`src/rtl/smax_reduce_seq_pkg.sv`:
```
// Shared fixed-point reduction definitions: sequencer state encoding and
// the most-negative value helper used to neutralise unused max inputs.
package smax_reduce_seq_pkg;

   typedef enum logic [1:0] {
      ST_IDLE = 2'd0,
      ST_RUN  = 2'd1,
      ST_DONE = 2'd2
   } red_state_e;

   // Two's-complement most-negative value for a given width, returned
   // sign-extended to 64 bits; callers keep the low 'width' bits.
   function automatic logic [63:0] most_neg(input int width);
      logic signed [63:0] one;
      one = 64'sd1;
      return -(one <<< (width - 1));
   endfunction

endpackage

```
`src/rtl/smax_reduce_seq_if.sv`:
```
// Fixed-point clock/reset bundle; WIDTH is the element width shared by
// every block hanging off this bundle.
interface fixedp #(
   parameter int WIDTH = 16
) ();
   logic clk;
   logic reset;

   modport master (output clk, output reset);
   modport slave  (input  clk, input  reset);
endinterface

```
`src/rtl/smax_reduce_seq_smax.sv`:
```
// Registered signed maximum of two operands; f is deliberately not reset,
// callers neutralise stale contents by driving the most-negative value.
module smax #(
   parameter int WIDTH = 16
) (
   input  logic                    clk,
   input  logic signed [WIDTH-1:0] a,
   input  logic signed [WIDTH-1:0] b,
   output logic signed [WIDTH-1:0] f
);

   always_ff @(posedge clk) begin
      f <= (a > b) ? a : b;
   end

endmodule

```
`src/rtl/smax_reduce_seq.sv`:
```
// Streams a vector through one shared smax and returns the running maximum
// and the index of its first occurrence.
//
//  state   | meaning
//  IDLE    | waiting for start; in_valid ignored
//  RUN     | accepting elements, one per clock
//  DONE    | result presented until out_ready
module smax_reduce_seq
   import smax_reduce_seq_pkg::*;
#(
   parameter int WIDTH     = 16,
   parameter int LEN_WIDTH = 16
) (
   fixedp.slave                        g,
   input  logic                        start,
   input  logic [LEN_WIDTH-1:0]        len,
   input  logic signed [WIDTH-1:0]     in_data,
   input  logic                        in_valid,
   output logic                        in_ready,
   output logic signed [WIDTH-1:0]     out_data,
   output logic [LEN_WIDTH-1:0]        out_idx,
   output logic                        out_empty,
   output logic                        out_valid,
   input  logic                        out_ready,
   output logic                        busy
);

   localparam logic [63:0]             NEG_FULL = most_neg(WIDTH);
   localparam logic signed [WIDTH-1:0] NEG      = NEG_FULL[WIDTH-1:0];
   localparam logic [LEN_WIDTH-1:0]    ONE      = LEN_WIDTH'(1);

   red_state_e state_q, state_d;

   logic [LEN_WIDTH-1:0]    len_q;
   logic [LEN_WIDTH-1:0]    cnt_q;
   logic [LEN_WIDTH-1:0]    idx_q;
   logic                    first_q;
   logic                    empty_q;

   logic                    accept;
   logic                    last;
   logic                    launch;
   logic signed [WIDTH-1:0] smax_a;
   logic signed [WIDTH-1:0] smax_b;
   logic signed [WIDTH-1:0] smax_f;

   smax #(.WIDTH(WIDTH)) u_smax (
      .clk (g.clk),
      .a   (smax_a),
      .b   (smax_b),
      .f   (smax_f)
   );

   always_ff @(posedge g.clk) begin
      if (g.reset) begin
         state_q <= ST_IDLE;
      end else begin
         state_q <= state_d;
      end
   end

   always_comb begin
      state_d   = state_q;
      in_ready  = 1'b0;
      out_valid = 1'b0;
      launch    = 1'b0;
      case (state_q)
         ST_IDLE: begin
            if (start) begin
               launch  = 1'b1;
               state_d = (len == '0) ? ST_DONE : ST_RUN;
            end
         end
         ST_RUN: begin
            in_ready = 1'b1;
            if (in_valid && last) begin
               state_d = ST_DONE;
            end
         end
         ST_DONE: begin
            out_valid = 1'b1;
            if (out_ready) begin
               state_d = ST_IDLE;
            end
         end
         default: state_d = ST_IDLE;
      endcase
   end

   assign busy   = (state_q != ST_IDLE);
   assign accept = in_valid & in_ready;
   assign last   = (cnt_q == (len_q - ONE));

   // Bubbles and DONE feed the most-negative value so f simply holds.
   assign smax_a = accept  ? in_data : NEG;
   assign smax_b = first_q ? NEG     : smax_f;

   always_ff @(posedge g.clk) begin
      if (g.reset) begin
         len_q   <= '0;
         cnt_q   <= '0;
         idx_q   <= '0;
         first_q <= 1'b0;
         empty_q <= 1'b0;
      end else if (launch) begin
         len_q   <= len;
         cnt_q   <= '0;
         idx_q   <= '0;
         first_q <= (len != '0);
         empty_q <= (len == '0);
      end else if (accept) begin
         cnt_q   <= cnt_q + ONE;
         first_q <= 1'b0;
         // Strict compare so ties keep the earlier index.
         if (first_q || (in_data > smax_f)) begin
            idx_q <= cnt_q;
         end
      end
   end

   assign out_data  = (out_valid && !empty_q) ? smax_f : '0;
   assign out_idx   = out_valid ? idx_q : '0;
   assign out_empty = out_valid & empty_q;

endmodule

```
`src/flat_wrapper.sv`:
```
// flat-port wrapper written by rule: the top's interface ports become plain ports
module smax_reduce_seq_flat import smax_reduce_seq_pkg::*;
#(
   parameter int WIDTH     = 16,
   parameter int LEN_WIDTH = 16
)
  (start, len, in_data, in_valid, in_ready, out_data, out_idx, out_empty, out_valid, out_ready, busy, g_clk, g_reset);
  fixedp #(.WIDTH(WIDTH)) g_i ();
  input  logic start;
  input  logic [LEN_WIDTH-1:0] len;
  input  logic signed [WIDTH-1:0] in_data;
  input  logic in_valid;
  output logic in_ready;
  output logic signed [WIDTH-1:0] out_data;
  output logic [LEN_WIDTH-1:0] out_idx;
  output logic out_empty;
  output logic out_valid;
  input  logic out_ready;
  output logic busy;
  input wire logic [$bits(g_i.clk)-1:0] g_clk;
  input wire logic [$bits(g_i.reset)-1:0] g_reset;
  assign g_i.clk = g_clk;
  assign g_i.reset = g_reset;
  smax_reduce_seq #(.WIDTH(WIDTH), .LEN_WIDTH(LEN_WIDTH)) u_core (.g(g_i), .start(start), .len(len), .in_data(in_data), .in_valid(in_valid), .in_ready(in_ready), .out_data(out_data), .out_idx(out_idx), .out_empty(out_empty), .out_valid(out_valid), .out_ready(out_ready), .busy(busy));
endmodule
```
`config.mk`:
```
export PLATFORM = ihp-sg13g2
export DESIGN_NAME = smax_reduce_seq_flat
export DESIGN_NICKNAME = d
export VERILOG_FILES = /design/src/rtl/smax_reduce_seq_pkg.sv /design/src/rtl/smax_reduce_seq_if.sv /design/src/rtl/smax_reduce_seq_smax.sv /design/src/rtl/smax_reduce_seq.sv /design/src/flat_wrapper.sv
export SDC_FILE = /design/constraint.sdc
export NUM_CORES = 1
export LEC_CHECK = 0
export BUFFER_PORTS_ARGS = -buffer_cell sg13g2_buf_2
export CAP_MARGIN = 5
export CORE_MARGIN = 20
export CORE_UTILIZATION = 30
export CTS_BUF_LIST = sg13g2_buf_4
export DETAILED_ROUTE_END_ITERATION = 8
export PLACE_DENSITY = 0.48
export REMOVE_ABC_BUFFERS = 1
export SETUP_SLACK_MARGIN = 0.4
export SLEW_MARGIN = 20
export SYNTH_ARGS = -nofsm -noshare
export SYNTH_HDL_FRONTEND = slang
export SYNTH_HIERARCHICAL = 1
export SYNTH_SLANG_ARGS = --single-unit
```
`constraint.sdc`:
```
create_clock -name g_clk -period 3.1 [get_ports g_clk]
set_clock_uncertainty 0.15 [all_clocks]
set_input_delay 0.775 -clock g_clk [delete_from_list [all_inputs] [get_ports g_clk]]
set_output_delay 0.775 -clock g_clk [all_outputs]
set_load 0.05 [all_outputs]
```
==> run_results.csv <==
group,metric,value,unit
timing,rsz0062_at_grt,"false",
place,portBuffers,72,
setup_path,worstPathRequired,3.12,ns
setup_path,start_kind,"primary input",
clock_tree,h-tree-depth,4,
yosys,synth_cell_types,36,
clock_tree,cts.sinks,68,
global_route,grt_pass1_wl,28200,um
routing,wl,17800,um
run,cap_viol_max_count,0,
clock_tree,worstSkewPairLatency,0.29,ns
yosys,postSynthCellCount,595,
place,dp_hpwl,14400,um
global_route,grt_max_degree,17,
timing,hold_viol,0,
power,power.density,220,mW/mm2
setup_path,reg2reg_depth,12,
finish,fin_cells,753,
routing,drtIter0Drc,120,
yosys,synth_top_area_share,38.6,%
global_route,grt_overflow,0,
routing,vias,4254,
timing,timing.fmax,0.395,GHz
min_path,min_delay_path_depth,2,
finish,drive_gt1_share,13.7,%
status,status,"complete, but fails checks",
floorplan,die_h,210,um
yosys,syn-cell-area,0.00863,mm2
timing,min_period_over_period,81.7,%
yosys,yosys-top-cells-area,"dfrbpq_1, and2_1, a21oi_1",
routing,ant_nets,0,
place,dp.cells,724,
power,ir_drop,1.83,mV
setup_path,worst_ep_arrival_time,2.56,ns
finish,nets,780,
setup_path,r2r_setup_slack,0.78,ns
place,place_congestion,0.509,
yosys,yosys.area.top_type,"dfrbpq_1",
setup_path,timing.rr.start,"u_core/state_q[1]",
routing,first_pass_iters,4,
setup_path,critPathKind,"primary input to register",
floorplan,chipWidth,210,um
finish,antenna_cells,0,
timing,fanout_violations,1,
yosys,ys_warn_count,5,
timing,post-route-min-period,2.53,ns
global_route,first_global_vias,4499,
clock_tree,cts_tree,"built",
status,violations,"max-fanout violations",
floorplan,core,0.0281,mm2
timing,max_slew.worst_pin.slew,0.390,ns
setup_path,critPathCaptureType,"register",
setup_path,crit_start,"in_valid",
yosys,yosysSeqAreaShare,38.6,%
floorplan,placement_rows,44,
clock_tree,numCtsBuffers,17,
timing,setup_tns,0,ns
power,p_leak,1160,nW
setup_path,rr_endpoint,"u_core/u_smax/f[2]",
floorplan,io_pins,73,
min_path,min_to,"u_core/idx_q[11]",
min_path,hold_class,"register to register",
clock_tree,postCtsSetupRepairBufs,0,
yosys,ys.flop_type,"dfrbpq_1",
floorplan,taps,0,
clock_tree,clk_pin_slew,0.04,ns
timing,setup_viol,0,
routing,drcViolationCount,0,
floorplan,fp.dieArea,0.0439,mm2
timing,slew_headroom,84.4,%
clock_tree,cts.repair.resized,0,
floorplan,start_util,30.7,%
yosys,ys_seq_elements,68,
finish,syn2layout_area_growth,14.6,%
min_path,worstHoldStart,"u_core/idx_q[11]",
routing,wl_per_cell,23.7,um
setup_path,path_max_fanout,8,
clock_tree,cts_root_buffer,"buf_4",
timing,maxSlewViolCount,0,
yosys,syn_area_per_cell,14.5,um2
clock_tree,clockBufferDepth,2,
clock_tree,holdBufCountCts,0,
routing,via_per_inst,5.65,
global_route,grt_use_total,5.55,%
global_route,antenna_found_initial,0,
## per-layer routing
| layer | wire, um | global-route usage [%] | vias up |
|---|---|---|---|
| Metal5 | 0 | 0 | - |
| Metal4 | 295 | 0.121 | 0 |
| Metal3 | 8400 | 9.51 | 57 |
| Metal2 | 9150 | 12.9 | 1894 |
| Metal1 | - | - | 2303 |
## cell usage in the layout (no fill, tap or decap)
cell type	instances
nor3_2	1
inv_1	38
nand2b_2	1
nor3_1	15
o21ai_1	31
nor2_1	39
or3_1	2
or2_1	5
nand3_1	30
xnor2_1	29
nand3b_1	4
a221oi_1	5
mux2_2	5
buf_2	72
or4_1	1
buf_1	32
xor2_1	24
mux4_1	1
and4_1	5
nor2b_2	1
nand2_1	43
mux2_1	11
buf_4	17
a21oi_1	50
a21o_1	6
and3_1	3
nor4_2	4
a22oi_1	5
nor2_2	2
nand4_1	15
nor2b_1	33
tiehi	68
nor4_1	13
nand2b_1	21
and2_1	53
dfrbpq_1	68
## flip-flops by register name (all words and copies together), names as in the netlist
signal and cells:
u_core/cnt_q 16, u_core/empty_q 1, u_core/first_q 1, u_core/idx_q 16, u_core/len_q 16, u_core/state_q 2
u_core/u_smax/f 16
## how the worst max path moves through the flow
stage | endpoint | slack (ns) | depth (start not counted)
floorplan | u_core/u_smax/f[0] | 0.30 | 10
global placement | u_core/u_smax/f[11] | 0.35 | 13
detailed placement | u_core/u_smax/f[11] | 0.28 | 13
CTS | out_data[1] | 0.42 | 6
global route | out_data[1] | 0.44 | 6
finish | u_core/u_smax/f[2] | 0.57 | 13
## final cells by class
cell class | count | area (um2)
flip-flops and latches | 68 | 3330
inverters | 26 | 142
multi-input cells | 458 | 4720
tie cells | 68 | 494
fillers | 1895 | 18200
clock inverters | 12 | 65.3
repair buffers | 104 | 885
clock buffers | 17 | 247
## cells in the mapped netlist, types with 5 or more instances
| cell | count |
|---|---|
| nand3_1 | 30 |
| a21o_1 | 6 |
| nand2b_1 | 21 |
| dfrbpq_1 | 68 |
| a21oi_1 | 50 |
| a22oi_1 | 5 |
| or2_1 | 5 |
| nor2b_1 | 34 |
| nand2_1 | 43 |
| o21ai_1 | 31 |
| mux2_2 | 5 |
| inv_1 | 26 |
| buf_1 | 27 |
| nor4_1 | 13 |
| buf_2 | 6 |
| xor2_1 | 24 |
| a221oi_1 | 5 |
| buf_8 | 6 |
| nor3_1 | 15 |
| mux2_1 | 11 |
| and4_1 | 5 |
| xnor2_1 | 29 |
| nand4_1 | 15 |
| and2_1 | 53 |
| nor2_1 | 39 |
## power breakdown
| group | total (mW) | internal, mW | switching (mW) |
|---|---|---|---|
| sequential | 1.30 | 1.26 | 0.0444 |
| combinational | 0.439 | 0.212 | 0.227 |
| clock | 0.435 | 0.211 | 0.223 |
| total | 2.17 | 1.68 | 0.494 |
## metrics by stage
step                      utilization [%]  power [mW]  worst slack, ns  hold slack, ns  cell area [um2]
after floorplan                         -        1.63            0.303           0.127             8690
after global placement               34.1        1.75            0.345           0.143             9570
after detailed placement             34.1        1.75            0.279           0.141             9570
after CTS                            35.2        2.20            0.421           0.153             9880
after global routing                 35.2        2.29            0.440           0.166             9890
final                                35.2        2.17            0.568           0.151             9890
## worst max-delay path: stages
cell	delay, ns
buf_2	0.05
inv_1	0.11
nor2_1	0.10
buf_1	0.17
and2_1	0.16
nand2b_1	0.09
and4_1	0.18
nand4_1	0.11
nor4_2	0.15
a221oi_1	0.13
nor2_2	0.09
buf_1	0.21
mux2_2	0.23
## cell families after synthesis
family | Yosys count | synth area share (%)
other | 2 | 0.168
flip-flops | 68 | 38.6
AO/OA/AOI/OAI | 97 | 10.9
multiplexers | 17 | 3.91
buffers and inverters | 67 | 6.52
XOR/XNOR | 53 | 8.92
AND/OR/NAND/NOR | 291 | 31.0
Power figures use the tool's default switching activity.
